==> src/rtl/uart_8n1_if.sv <==
// Handshake bundle between uart_8n1 and the Apple 1 keyboard/display adapters.
// The adapter side uses the master modport and the transceiver uses slave; rx_state/tx_state are debug taps.
interface uart_8n1_if;
   logic [7:0] rx_data;
   logic       rx_flag;
   logic       rx_ack;
   logic [7:0] tx_data;
   logic       tx_flag;
   logic       tx_wr;
   logic [1:0] rx_state;
   logic [1:0] tx_state;

   // Handshake: rx_flag=1 means an unread byte sits in rx_data; a one-cycle rx_ack consumes it.
   // tx_flag=1 means a one-cycle tx_wr is accepted on that edge; tx_wr while tx_flag=0 is dropped.
   modport master (
      input  rx_data, rx_flag, tx_flag, rx_state, tx_state,
      output rx_ack, tx_data, tx_wr
   );

   modport slave (
      output rx_data, rx_flag, tx_flag, rx_state, tx_state,
      input  rx_ack, tx_data, tx_wr
   );
endinterface

==> src/rtl/uart_8n1.sv <==
// 8N1 serial transceiver with a single rx holding register and an independent tx path.
// Optional macro UART_TX_FIFO_EN inserts a 4-entry transmit FIFO ahead of the tx FSM.
module uart_8n1 #(
   parameter int CLKS_PER_BIT = 5208
) (
   input  logic       eclk,
   input  logic       ereset_n,
   input  logic       rxd,
   output logic       txd,
   uart_8n1_if.slave  bus
);

   localparam int CW = $clog2(CLKS_PER_BIT + 1);
   localparam logic [CW-1:0] BIT_CNT  = CW'(CLKS_PER_BIT);
   localparam logic [CW-1:0] HALF_CNT = CW'(CLKS_PER_BIT / 2);
   localparam logic [CW-1:0] CNT_ONE  = CW'(1);

   typedef enum logic [1:0] {
      S_IDLE  = 2'd0,
      S_START = 2'd1,
      S_DATA  = 2'd2,
      S_STOP  = 2'd3
   } state_t;

   state_t rx_state;
   state_t tx_state;

   logic          rxd_s1, rxd_s2, rxd_h;
   logic [CW-1:0] rx_cnt;
   logic [2:0]    rx_bit;
   logic [7:0]    rx_shift;
   logic [7:0]    rx_data_r;
   logic          rx_flag_r;

   logic [CW-1:0] tx_cnt;
   logic [2:0]    tx_bit;
   logic [7:0]    tx_shift;
   logic          tx_flag_r;
   logic          tx_start;
   logic [7:0]    tx_byte;

   // Receive path: sync chain and history flop are preset high so reset never looks like a start edge.
   always_ff @(posedge eclk or negedge ereset_n) begin
      if (!ereset_n) begin
         rxd_s1    <= 1'b1;
         rxd_s2    <= 1'b1;
         rxd_h     <= 1'b1;
         rx_state  <= S_IDLE;
         rx_cnt    <= '0;
         rx_bit    <= '0;
         rx_shift  <= '0;
         rx_data_r <= '0;
         rx_flag_r <= 1'b0;
      end else begin
         rxd_s1 <= rxd;
         rxd_s2 <= rxd_s1;
         rxd_h  <= rxd_s2;
         if (bus.rx_ack) rx_flag_r <= 1'b0;
         case (rx_state)
            S_IDLE: begin
               if (rxd_h && !rxd_s2) begin
                  rx_cnt   <= HALF_CNT;
                  rx_state <= S_START;
               end
            end
            S_START: begin
               if (rx_cnt == CNT_ONE) begin
                  if (!rxd_s2) begin
                     rx_cnt   <= BIT_CNT;
                     rx_bit   <= '0;
                     rx_state <= S_DATA;
                  end else begin
                     rx_state <= S_IDLE;
                  end
               end else begin
                  rx_cnt <= rx_cnt - CNT_ONE;
               end
            end
            S_DATA: begin
               if (rx_cnt == CNT_ONE) begin
                  rx_shift <= {rxd_s2, rx_shift[7:1]};
                  rx_cnt   <= BIT_CNT;
                  rx_bit   <= rx_bit + 3'd1;
                  if (rx_bit == 3'd7) rx_state <= S_STOP;
               end else begin
                  rx_cnt <= rx_cnt - CNT_ONE;
               end
            end
            S_STOP: begin
               if (rx_cnt == CNT_ONE) begin
                  // A completing frame overrides a same-cycle rx_ack.
                  if (rxd_s2) begin
                     rx_data_r <= rx_shift;
                     rx_flag_r <= 1'b1;
                  end
                  rx_state <= S_IDLE;
               end else begin
                  rx_cnt <= rx_cnt - CNT_ONE;
               end
            end
            default: rx_state <= S_IDLE;
         endcase
      end
   end

   assign bus.rx_data  = rx_data_r;
   assign bus.rx_flag  = rx_flag_r;
   assign bus.rx_state = rx_state;
   assign bus.tx_state = tx_state;

`ifdef UART_TX_FIFO_EN
   logic [7:0] fifo_mem [4];
   logic [1:0] fifo_wptr, fifo_rptr;
   logic [2:0] fifo_cnt;
   logic       fifo_push;

   assign fifo_push   = bus.tx_wr && (fifo_cnt != 3'd4);
   // Popping on the last stop-bit cycle chains frames with no idle gap.
   assign tx_start    = (fifo_cnt != 3'd0) &&
                        (tx_flag_r || (tx_state == S_STOP && tx_cnt == CNT_ONE));
   assign tx_byte     = fifo_mem[fifo_rptr];
   assign bus.tx_flag = (fifo_cnt != 3'd4);

   always_ff @(posedge eclk) begin
      if (fifo_push) fifo_mem[fifo_wptr] <= bus.tx_data;
   end

   always_ff @(posedge eclk or negedge ereset_n) begin
      if (!ereset_n) begin
         fifo_wptr <= '0;
         fifo_rptr <= '0;
         fifo_cnt  <= '0;
      end else begin
         if (fifo_push) fifo_wptr <= fifo_wptr + 2'd1;
         if (tx_start)  fifo_rptr <= fifo_rptr + 2'd1;
         case ({fifo_push, tx_start})
            2'b10:   fifo_cnt <= fifo_cnt + 3'd1;
            2'b01:   fifo_cnt <= fifo_cnt - 3'd1;
            default: fifo_cnt <= fifo_cnt;
         endcase
      end
   end
`else
   assign tx_start    = bus.tx_wr && tx_flag_r;
   assign tx_byte     = bus.tx_data;
   assign bus.tx_flag = tx_flag_r;
`endif

   // Transmit path: tx_flag_r is high exactly while the FSM sits in IDLE.
   always_ff @(posedge eclk or negedge ereset_n) begin
      if (!ereset_n) begin
         tx_state  <= S_IDLE;
         tx_cnt    <= '0;
         tx_bit    <= '0;
         tx_shift  <= '0;
         tx_flag_r <= 1'b1;
         txd       <= 1'b1;
      end else if (tx_start) begin
         tx_shift  <= tx_byte;
         tx_cnt    <= BIT_CNT;
         tx_flag_r <= 1'b0;
         txd       <= 1'b0;
         tx_state  <= S_START;
      end else begin
         case (tx_state)
            S_IDLE: begin
               txd       <= 1'b1;
               tx_flag_r <= 1'b1;
            end
            S_START: begin
               if (tx_cnt == CNT_ONE) begin
                  txd      <= tx_shift[0];
                  tx_shift <= {1'b0, tx_shift[7:1]};
                  tx_bit   <= '0;
                  tx_cnt   <= BIT_CNT;
                  tx_state <= S_DATA;
               end else begin
                  tx_cnt <= tx_cnt - CNT_ONE;
               end
            end
            S_DATA: begin
               if (tx_cnt == CNT_ONE) begin
                  tx_cnt <= BIT_CNT;
                  if (tx_bit == 3'd7) begin
                     txd      <= 1'b1;
                     tx_state <= S_STOP;
                  end else begin
                     txd      <= tx_shift[0];
                     tx_shift <= {1'b0, tx_shift[7:1]};
                     tx_bit   <= tx_bit + 3'd1;
                  end
               end else begin
                  tx_cnt <= tx_cnt - CNT_ONE;
               end
            end
            S_STOP: begin
               if (tx_cnt == CNT_ONE) begin
                  tx_flag_r <= 1'b1;
                  tx_state  <= S_IDLE;
               end else begin
                  tx_cnt <= tx_cnt - CNT_ONE;
               end
            end
            default: tx_state <= S_IDLE;
         endcase
      end
   end

endmodule

==> src/flat_wrapper.sv <==
// flat-port wrapper written by rule: the top's interface ports become plain ports
module uart_8n1_flat 
#(
   parameter int CLKS_PER_BIT = 5208
)
  (eclk, ereset_n, rxd, txd, bus_rx_data, bus_rx_flag, bus_tx_flag, bus_rx_state, bus_tx_state, bus_rx_ack, bus_tx_data, bus_tx_wr);
  uart_8n1_if bus_i ();
  input  logic eclk;
  input  logic ereset_n;
  input  logic rxd;
  output logic txd;
  output wire logic [$bits(bus_i.rx_data)-1:0] bus_rx_data;
  output wire logic [$bits(bus_i.rx_flag)-1:0] bus_rx_flag;
  output wire logic [$bits(bus_i.tx_flag)-1:0] bus_tx_flag;
  output wire logic [$bits(bus_i.rx_state)-1:0] bus_rx_state;
  output wire logic [$bits(bus_i.tx_state)-1:0] bus_tx_state;
  input wire logic [$bits(bus_i.rx_ack)-1:0] bus_rx_ack;
  input wire logic [$bits(bus_i.tx_data)-1:0] bus_tx_data;
  input wire logic [$bits(bus_i.tx_wr)-1:0] bus_tx_wr;
  assign bus_rx_data = bus_i.rx_data;
  assign bus_rx_flag = bus_i.rx_flag;
  assign bus_tx_flag = bus_i.tx_flag;
  assign bus_rx_state = bus_i.rx_state;
  assign bus_tx_state = bus_i.tx_state;
  assign bus_i.rx_ack = bus_rx_ack;
  assign bus_i.tx_data = bus_tx_data;
  assign bus_i.tx_wr = bus_tx_wr;
  uart_8n1 #(.CLKS_PER_BIT(CLKS_PER_BIT)) u_core (.eclk(eclk), .ereset_n(ereset_n), .rxd(rxd), .txd(txd), .bus(bus_i));
endmodule
==> config.mk <==
export PLATFORM = asap7
export DESIGN_NAME = uart_8n1_flat
export DESIGN_NICKNAME = d
export VERILOG_FILES = /design/src/rtl/uart_8n1_if.sv /design/src/rtl/uart_8n1.sv /design/src/flat_wrapper.sv
export SDC_FILE = /design/constraint.sdc
export NUM_CORES = 1
export LEC_CHECK = 0
export BUFFER_PORTS_ARGS = -buffer_cell BUFx2_ASAP7_75t_R
export CAP_MARGIN = 20
export CORE_UTILIZATION = 35
export CORNER = TC
export CTS_CLUSTER_DIAMETER = 20
export CTS_CLUSTER_SIZE = 14
export DETAILED_ROUTE_END_ITERATION = 12
export GPL_TIMING_DRIVEN = 0
export PLACE_DENSITY_LB_ADDON = 0.25
export SLEW_MARGIN = 0
export SYNTH_ARGS = -nofsm -noshare
export SYNTH_HDL_FRONTEND = slang
export SYNTH_SLANG_ARGS = --single-unit
==> constraint.sdc <==
# times in ps, capacitances in fF
create_clock -name eclk -period 530 [get_ports eclk]
set_input_delay 106 -clock eclk [delete_from_list [all_inputs] [get_ports eclk]]
set_output_delay 106 -clock eclk [all_outputs]
set_load 2 [all_outputs]
Yosys cells after proc, flatten, opt, wreduce, memory -nomap -nowiden:

Cells that the tools add are included.

* flip-flop bits (word level): 66
* input bits: 13
* output and inout bits: 15
* logic and storage cells: 119

* add/subtract/negate cells: 4
* equal/unequal tests: 27
* mux-type cells: 48
* bitwise operators: 1
* reductions and logical operators: 24

Operator list (number)
* 13-bit two-way mux: 8
* 13-bit one-hot mux with 4 select lines: 1
* 8-bit two-way mux: 4
* 13-bit by 1-bit == test with 1-bit output (second input constant): 2
* 13-bit one-hot mux with 2 select lines: 1
* 13-bit by 1-bit subtractor with 13-bit output (second input constant): 2
* 2-bit two-way mux: 11
* 3-bit two-way mux: 6
* 8-bit one-hot mux with 2 select lines: 1
* 5-bit AND reduction: 3
* 2-bit by 1-bit != test with 1-bit output (second input constant): 7
* 3-bit by 1-bit != test with 1-bit output (second input constant): 4
* 3-bit one-hot mux with 2 select lines: 2
* 1-bit two-way mux: 10
* 3-bit AND reduction: 3
* 3-bit nonzero test: 3
* 2-bit == test (second input constant): 4
* 2-bit one-hot mux with 4 select lines: 1
* 4-bit AND reduction: 2
* 4-bit nonzero test: 2
* 3-bit by 1-bit adder with 3-bit output (second input constant): 2
* 3-bit == test (second input constant): 2
* 2-bit != test (second input constant): 3
* 3-bit by 2-bit != test with 1-bit output (second input constant): 2
* 12 further kinds: 18

Logic depth before layout (Yosys ltp):

Gate-level depths: netlist of run 1.

* word-level depth: 5
* mapped depth: 7
* gate-level depth less buffers: 5

Least setup slack after synthesis of run 1:

Ideal clock, no wire load.

* path type: reg2reg
* start point: register u_core.tx_cnt[9]
* end point: register u_core.tx_bit[0]
* setup time: 28.6 ps
* arrival time: 255.3 ps
* required time: 501.4 ps
* slack: 246.0 ps
* stages on the path, launching flop included: 6
* buffers on the path: 0
* period minus slack after synthesis: 284.0 ps
* cells stage by stage: DFFASRHQNx1 -> AND4x2 -> AND5x2 -> OAI21x1 -> OR4x2 -> OAI21x1

* longest elaborated chain between the ends: 3
* elaborated cells on any way between the ends: 4
* those cells by class: eq/ne: 3; reduce/logical: 1

Ends and longest elaborated chain
* from (decl): RTL line uart_8n1.sv:35 `logic [CW-1:0] tx_cnt;`
* from (signal assigned): RTL line uart_8n1.sv:178 `tx_cnt <= tx_cnt - CNT_ONE;`
* from (signal assigned): RTL line uart_8n1.sv:193 `tx_cnt <= tx_cnt - CNT_ONE;`
* from (signal assigned): RTL line uart_8n1.sv:201 `tx_cnt <= tx_cnt - CNT_ONE;`
* 13-bit by 1-bit == test with 1-bit output (*): RTL line uart_8n1.sv:171, uart_8n1.sv:182
* 2-bit by 1-bit != test with 1-bit output (no line)
* 5-bit AND reduction (no line) (*)
* to (signal assigned): RTL line uart_8n1.sv:190 `tx_bit <= tx_bit + 3'd1;`
* to (decl): RTL line uart_8n1.sv:36 `logic [2:0] tx_bit;`

Mark *: on every way between the ends. The rest lies on a longest branch, timed or not.
A chain may end at the register's enable or synchronous reset.

Worst setup path after layout of run 1:

* start point: register u_core.rx_state[1], in the netlist u_core.bus.rx_state[1]
* end point: output port bus_rx_state[1]

RTL lines
* from (decl): RTL line uart_8n1.sv:25 `state_t rx_state;`
* from (signal assigned): RTL line uart_8n1.sv:48 `rx_state <= S_IDLE;`
* from (signal assigned): RTL line uart_8n1.sv:63 `rx_state <= S_START;`
* from (signal assigned): RTL line uart_8n1.sv:71 `rx_state <= S_DATA;`
* to (decl): RTL line flat_wrapper.sv:15 `output wire logic [$bits(bus_i.rx_state)-1:0] bus_rx_state;`

No word-level cell between the ends.

==> impl_metrics.env, run 1 <==
export IMPL_status="complete, no violations"
export IMPL_dp_final_hpwl_um=616
export IMPL_worst_setup_hold_path_clk_slew_ps=21
export IMPL_floorplan_initialDensity_pct=36.2
export IMPL_core_region_area_um2=144
export IMPL_p_total_mw=0.520
export IMPL_power_ir_vdd_worst_mv=1.61
export IMPL_drc_errors=0
export IMPL_timing_max_cap_violations=0
export IMPL_postSynthAreaPerCell_um2=0.148
export IMPL_number_of_nets_with_antenna_violations_after_routing=0
export IMPL_clock_sink_count=66
export IMPL_final_setup_skew_ps=3.74
export IMPL_die_width_um=14.2
export IMPL_fin_tns_setup_ps=0
export IMPL_hold_violations=0
export IMPL_largest_fanout_of_any_net_on_the_critical_path=8
export IMPL_first_pass_grt_wire_length_mm=1.52
export IMPL_total_length_of_routed_wires_um=897
export IMPL_end_kind="primary output"
export IMPL_die_height_um=14.2
export IMPL_grt_overflow=0
export IMPL_worstPathCellList="BUFx3 > INVx1 > BUFx2"
export IMPL_setup_violating_endpoint_count_in_the_final_report=0
export IMPL_period_share_pct=58.0
export IMPL_holdCritPathClass="in -> reg"
export IMPL_path_delay_family="buffers and inverters"
export IMPL_routed_via_density=6.40
export IMPL_fraction_of_final_layout_cells_sized_beyond_drive_strength_1_pct=29.9
export IMPL_syn2layout_area_growth_pct=19.1
export IMPL_place_congestion=0.509
export IMPL_max_slew_violation_count=0
export IMPL_cts_resized=0
export IMPL_layout_nets=471
export IMPL_cts_tree="done"
export IMPL_cts_root_buf="BUFx4_ASAP7_75t_R"
export IMPL_synth_seq_area_share_pct=47.9
export IMPL_routedWlPerCell_um=1.63
export IMPL_leakage_power_figure_nw=48.0
export IMPL_synthesis_area_um2=52.3
export IMPL_post_dp_cell_area_um2=59.6
export IMPL_layout_common_cells="DFFASRHQNx1_ASAP7_75t_R (66), TIEHIx1_ASAP7_75t_R (66), INVx1_ASAP7_75t_R (45), BUFx2_ASAP7_75t_R (35), OA21x2_ASAP7_75t_R (25)"
export IMPL_post_cts_setup_buffer_count=0
export IMPL_cp_required_ps=424
export IMPL_clk_latency_ps=62
export IMPL_fp_dieArea_um2=202
export IMPL_clock_tree_htree_level_count=3
export IMPL_worst_pin_slew_ps=87.0
export IMPL_synth_cell_types=41
export IMPL_ios=28
export IMPL_drt_initial_drc_count=39
export IMPL_dominantRegCellSynth="DFFASRHQNx1_ASAP7_75t_R"
export IMPL_layout_cell_area_non_filler_um2=62.2
export IMPL_drt_pre_antenna_iters=2
export IMPL_cpPeakStageDelay_ps=58
export IMPL_max_slew_margin_pct=72.8
export IMPL_critical_path_slowest_cell="DFFASRHQNx1_ASAP7_75t_R"
export IMPL_worstPathArrival_ps=201
export IMPL_dp_slack_ps=228
export IMPL_yosysWarnings=1
export IMPL_ys_seq_elements=66
export IMPL_cp_start_kind="flip-flop"
export IMPL_share_of_flip_flops_with_an_asynchronous_set_or_reset_pct=100
export IMPL_hold_slack_ps=43.1
export IMPL_synth_cells=353
export IMPL_grt_pass1_vias=3237
export IMPL_cts_max_path_buffers=2
export IMPL_grt_use_total_pct=5.87
export IMPL_number_of_buffers_created_by_cts=9
export IMPL_holdBufCountCts=0
export IMPL_portBuffers=27
export IMPL_unrepaired_setup_endpoints_after_global_routing="false"
export IMPL_path_class="reg -> out"
export IMPL_finalWorstSetupSlack_ps=223
export IMPL_cellPowerDensity_nw_per_um2=8360
export IMPL_num_vias=3518
export IMPL_fmaxAchievable_ghz=3.25
export IMPL_grt_max_degree=67
export IMPL_cp_num_buf_inv=3
export IMPL_num_antenna_cells=0
export IMPL_finalCriticalPeriod_ps=307
export IMPL_std_cell_rows=44
worst paths after layout:
| kind | startpoint | depth (start not counted) | slack (ps) | to |
|---|---|---|---|---|
| max in group asynchronous | ereset_n | 3 | 361 | u_core.rxd_h$_DFF_PN1_ |
| max | u_core.bus.rx_state[1]$_DFFE_PN0P_ | 3 | 223 | bus_rx_state[1] |
| max reg2reg | u_core.rx_cnt[7]$_DFFE_PN0P_ | 5 | 224 | u_core.bus.rx_data[5]$_DFFE_PN0P_ |
| min reg2reg | u_core.rxd_s1$_DFF_PN1_ | 1 | 49 | u_core.rxd_s2$_DFF_PN1_ |
| min in group asynchronous | ereset_n | 1 | 50 | u_core.bus.rx_data[0]$_DFFE_PN0P_ |
| min | rxd | 1 | 43 | u_core.rxd_s1$_DFF_PN1_ |
metrics by stage:
step                      cells  util (%)
final                       550      43.1
after global routing        550      43.1
after CTS                   548      42.7
after detailed placement    533      41.3
after global placement      533      41.3
after floorplan             418         -
state kept, by name, indices dropped and copies added (netlist names), 2 cells and up:
name and flops:
u_core.rx_cnt 13, u_core.tx_cnt 13, u_core.bus.rx_data 8, u_core.rx_shift 8
u_core.tx_shift 8, u_core.rx_bit 3, u_core.tx_bit 3, u_core.bus.rx_state 2
u_core.bus.tx_state 2
cell usage after synthesis, types with 4 or more instances:
| cell | number | share of area [%] |
|---|---|---|
| OAI21x1_ASAP7_75t_R | 8 | 1.8 |
| DFFASRHQNx1_ASAP7_75t_R | 66 | 48 |
| BUFx2_ASAP7_75t_R | 7 | 0.98 |
| NOR2x1_ASAP7_75t_R | 7 | 1.2 |
| XNOR2x2_ASAP7_75t_R | 4 | 1.2 |
| AND4x1_ASAP7_75t_R | 6 | 1.2 |
| INVx1_ASAP7_75t_R | 45 | 3.8 |
| AND2x2_ASAP7_75t_R | 17 | 2.8 |
| OA211x2_ASAP7_75t_R | 11 | 2.5 |
| OA21x2_ASAP7_75t_R | 25 | 4.9 |
| AND3x1_ASAP7_75t_R | 20 | 3.3 |
| XOR2x2_ASAP7_75t_R | 4 | 1.2 |
| OR3x1_ASAP7_75t_R | 20 | 3.3 |
| AO21x1_ASAP7_75t_R | 22 | 3.7 |
| AOI21x1_ASAP7_75t_R | 18 | 4.0 |
| NAND2x1_ASAP7_75t_R | 23 | 3.9 |
| AND5x1_ASAP7_75t_R | 6 | 1.3 |
where the power goes:
group / total, mW / internal (mW) / switching (mW)
Clock: 0.119 / 0.0683 / 0.0504
Sequential: 0.206 / 0.173 / 0.0334
Combinational: 0.195 / 0.0998 / 0.0955
Total: 0.520 / 0.341 / 0.179
area by class of cell:
type / count / area (µm²)
Buffer: 15 / 1.43
Clock buffer: 15 / 1.95
Fill cell: 710 / 82.1
Inverter: 48 / 2.14
Multi-Input combinational cell: 223 / 23.6
Sequential cell: 66 / 25.0
Tap cell: 88 / 2.57
Tie cell: 66 / 2.89
Timing Repair Buffer: 29 / 2.61
cells by family after synthesis:
family                     after synthesis  synth area share, %
adders and majority gates                1                0.279
and+or+nand+nor                        116                 21.6
AOI/OAI and AO/OA                       98                 20.8
buffers and inverters                   63                 6.84
DFF                                     66                 47.9
xor gates and xnor gates                 8                 2.46
other                                    1               0.0837
per-layer routing:
| layer | share of wire [%] | wire [µm] | global-route usage [%] | up-vias |
|---|---|---|---|---|
| M2 | 42 | 375 | 13.4 | 2002 |
| M5 | 2.2 | 20 | 1.76 | 0 |
| M3 | 48 | 429 | 11.0 | 128 |
| M7 | 0 | 0 | 0 | - |
| M1 | - | - | - | 1364 |
| M4 | 7.9 | 71 | 2.65 | 24 |
| M6 | 0 | 0 | 0 | 0 |
Power figures use the tool's default switching activity.
==> run 2, diff against run 1 <==
ABC_AREA = 1   (was unset)
clock period = 290 ps   (was 530 ps; I/O delays follow)
==> run 2 against run 1 <==
Net effect:
- non-clock buffer count is 18 higher
- largest power group is now combinational cells
- clock-buffer cell count is 4 lower
- total power is 46% higher
- die area is 11% higher
- area after synthesis is 13% higher
- largest cell class is now multi-input combinational cells
- register-to-register slack worse by 220 ps
- final area is 16% higher
- clock skew is 0.46 ps higher
- via count is 13% higher
- wire length is 16% higher
- sequential power is 26% higher
- setup slack worse by 220 ps
==> impl_metrics.env, run 2 <==
export IMPL_finalWorstSetupSlack_ps=5.77
export IMPL_cts_root_buf="BUFx4_ASAP7_75t_R"
export IMPL_synth_cells=431
export IMPL_cellPowerDensity_nw_per_um2=10500
export IMPL_period_share_pct=98.0
export IMPL_worstPathArrival_ps=333
export IMPL_fp_dieArea_um2=225
export IMPL_layout_nets=573
export IMPL_number_of_nets_with_antenna_violations_after_routing=0
export IMPL_num_vias=3974
export IMPL_seqCellArea_um2=25.0
export IMPL_max_slew_margin_pct=70.7
export IMPL_yosysTopAreaCellShare_pct=42.4
export IMPL_layout_cell_area_non_filler_um2=71.9
export IMPL_fmaxAchievable_ghz=3.52
export IMPL_status="complete, no violations"
export IMPL_final_setup_skew_ps=4.20
export IMPL_worst_setup_hold_path_clk_slew_ps=23
export IMPL_grt_max_degree=67
export IMPL_share_of_flip_flops_with_an_asynchronous_set_or_reset_pct=100
export IMPL_routedWlPerCell_um=1.59
export IMPL_grt_use_total_pct=5.96
export IMPL_grt_overflow=0
export IMPL_portBuffers=27
export IMPL_dp_final_hpwl_um=740
export IMPL_post_dp_cell_area_um2=66.8
export IMPL_core_region_area_um2=164
export IMPL_yosysWarnings=1
export IMPL_yosysTopAreaCell="DFFASRHQNx1_ASAP7_75t_R"
export IMPL_unrepaired_setup_endpoints_after_global_routing="true"
export IMPL_leakage_power_figure_nw=59.8
export IMPL_std_cell_rows=47
export IMPL_grt_pass1_vias=3754
export IMPL_end_kind="flip-flop"
export IMPL_area_occupied_by_multi_input_gates_um2=30.9
export IMPL_clock_sink_count=66
export IMPL_clock_tree_htree_level_count=3
export IMPL_ys_seq_elements=66
export IMPL_hold_violations=0
export IMPL_num_antenna_cells=0
export IMPL_synthesis_area_um2=59.1
export IMPL_synth_cell_types=28
export IMPL_cts_max_path_buffers=2
export IMPL_number_of_buffers_created_by_cts=9
export IMPL_power_ir_vdd_worst_mv=3.03
export IMPL_place_congestion=0.521
export IMPL_max_slew_violation_count=0
export IMPL_synth_area_top_cells="DFFASRHQNx1_ASAP7_75t_R (42%), OAI21x1_ASAP7_75t_R (9.3%), NAND2x1_ASAP7_75t_R (7.6%)"
export IMPL_synth_seq_area_share_pct=42.4
export IMPL_largestRegisters="u_core.rx_cnt: 13 flops, u_core.tx_cnt: 13 flops"
export IMPL_dp_slack_ps=-34.2
export IMPL_drt_initial_drc_count=76
export IMPL_worst_pin_slew_ps=93.7
export IMPL_drc_errors=0
export IMPL_synth_top_cells_by_count="DFFASRHQNx1_ASAP7_75t_R (66), INVx1_ASAP7_75t_R (62), NAND2x1_ASAP7_75t_R (51)"
export IMPL_die_height_um=15.0
export IMPL_fraction_of_final_layout_cells_sized_beyond_drive_strength_1_pct=24.8
export IMPL_routed_via_density=6.03
export IMPL_yosysMostFrequentCell="DFFASRHQNx1_ASAP7_75t_R"
export IMPL_dominantRegCellSynth="DFFASRHQNx1_ASAP7_75t_R"
export IMPL_first_pass_grt_wire_length_mm=1.75
export IMPL_ios=28
export IMPL_setup_violating_endpoint_count_in_the_final_report=0
export IMPL_drt_pre_antenna_iters=3
export IMPL_cp_required_ps=339
export IMPL_timing_max_cap_violations=0
export IMPL_finalCriticalPeriod_ps=284
export IMPL_cp_start_kind="flip-flop"
export IMPL_cts_tree="done"
export IMPL_layout_common_cells="DFFASRHQNx1_ASAP7_75t_R (66), TIEHIx1_ASAP7_75t_R (66), INVx1_ASAP7_75t_R (62), NAND2x1_ASAP7_75t_R (49), OAI21x1_ASAP7_75t_R (47)"
export IMPL_clk_latency_ps=64
export IMPL_holdCritPathClass="in -> reg"
export IMPL_fin_tns_setup_ps=0
export IMPL_hold_slack_ps=9.95
export IMPL_syn2layout_area_growth_pct=21.7
export IMPL_postSynthAreaPerCell_um2=0.137
export IMPL_total_length_of_routed_wires_mm=1.05
export IMPL_die_width_um=15.0
export IMPL_path_class="reg -> reg"
export IMPL_fillers=837
export IMPL_floorplan_initialDensity_pct=35.9
export IMPL_largest_fanout_of_any_net_on_the_critical_path=4
export IMPL_p_total_mw=0.758
run 2: kinds of logic after synthesis:
| family | count (synthesis) | synth area share [%] |
|---|---|---|
| and+or+nand+nor | 152 | 24.5 |
| other | 1 | 0.0741 |
| DFF | 66 | 42.4 |
| xor gates and xnor gates | 12 | 3.26 |
| buffers and inverters | 77 | 6.59 |
| AOI/OAI and AO/OA | 123 | 23.3 |
run 2: repair_timing:
item,CTS,global route
setup buffers,6,14
pin swaps,2,4
gates resized for setup,9,5
endpoints found under the hold margin,2,2
setup endpoints to repair,48,37
gates cloned,1,0
hold buffers,2,1
run 2: where the power goes:
part	total, mW	switching, mW	internal [mW]
logic	0.301	0.182	0.119
clock network	0.197	0.107	0.0902
registers	0.260	0.0285	0.231
total	0.758	0.318	0.440
run 2: worst paths after layout:
check                                                    from                      endpoint  slack, ps  cells after the start
max in group asynchronous                            ereset_n       u_core.rxd_s1$_DFF_PN1_        183                      3
setup / recovery           u_core.bus.tx_state[0]$_DFFE_PN0P_        u_core.txd$_DFFE_PN1P_          6                     10
min in group asynchronous                            ereset_n  u_core.rx_cnt[5]$_DFFE_PN0P_         15                      2
hold / removal                                            rxd       u_core.rxd_s1$_DFF_PN1_         10                      2
hold reg to reg                       u_core.rxd_s1$_DFF_PN1_       u_core.rxd_s2$_DFF_PN1_         50                      1
setup reg to reg           u_core.bus.tx_state[0]$_DFFE_PN0P_        u_core.txd$_DFFE_PN1P_          6                     10
run 2: layout make-up:
| cell class | instances | area share [%] |
|---|---|---|
| repair buffers | 52 | 6.45 |
| plain buffers | 10 | 1.28 |
| clock inverters | 5 | 0.608 |
| clock buffers | 11 | 1.80 |
| well taps | 94 | 3.81 |
| inverters | 67 | 4.32 |
| multi-input cells | 288 | 42.9 |
| tie cells | 66 | 4.02 |
| flip-flops and latches | 66 | 34.8 |
run 2: routing by layer:
metal  vias up  track usage, %  wire [µm]
M5           0            2.07         24
M2        2249            13.8        444
M4          26            1.68         56
M3         129            11.6        518
M1        1570               -          -
M6           0               0          0
M7           -               0          0
run 2: worst max-delay path, cell delays in order (launching register included):
cell	delay (ps)
DFFASRHQNx1_ASAP7_75t_R	84
BUFx3_ASAP7_75t_R	33
NOR2x2_ASAP7_75t_R	14
NOR2x1_ASAP7_75t_R	14
INVx1_ASAP7_75t_R	20
NAND2x1_ASAP7_75t_R	18
NOR2x1_ASAP7_75t_R	19
INVx1_ASAP7_75t_R	19
NAND2x1_ASAP7_75t_R	22
NAND2x1_ASAP7_75t_R	15
OAI21x1_ASAP7_75t_R	9
run 2: metrics by stage:
| step | cells | utilization, % |
|---|---|---|
| floorplan | 496 | - |
| global placement | 617 | 40.6 |
| detailed placement | 617 | 40.6 |
| CTS | 642 | 42.4 |
| global route | 659 | 43.7 |
| finish | 659 | 43.7 |
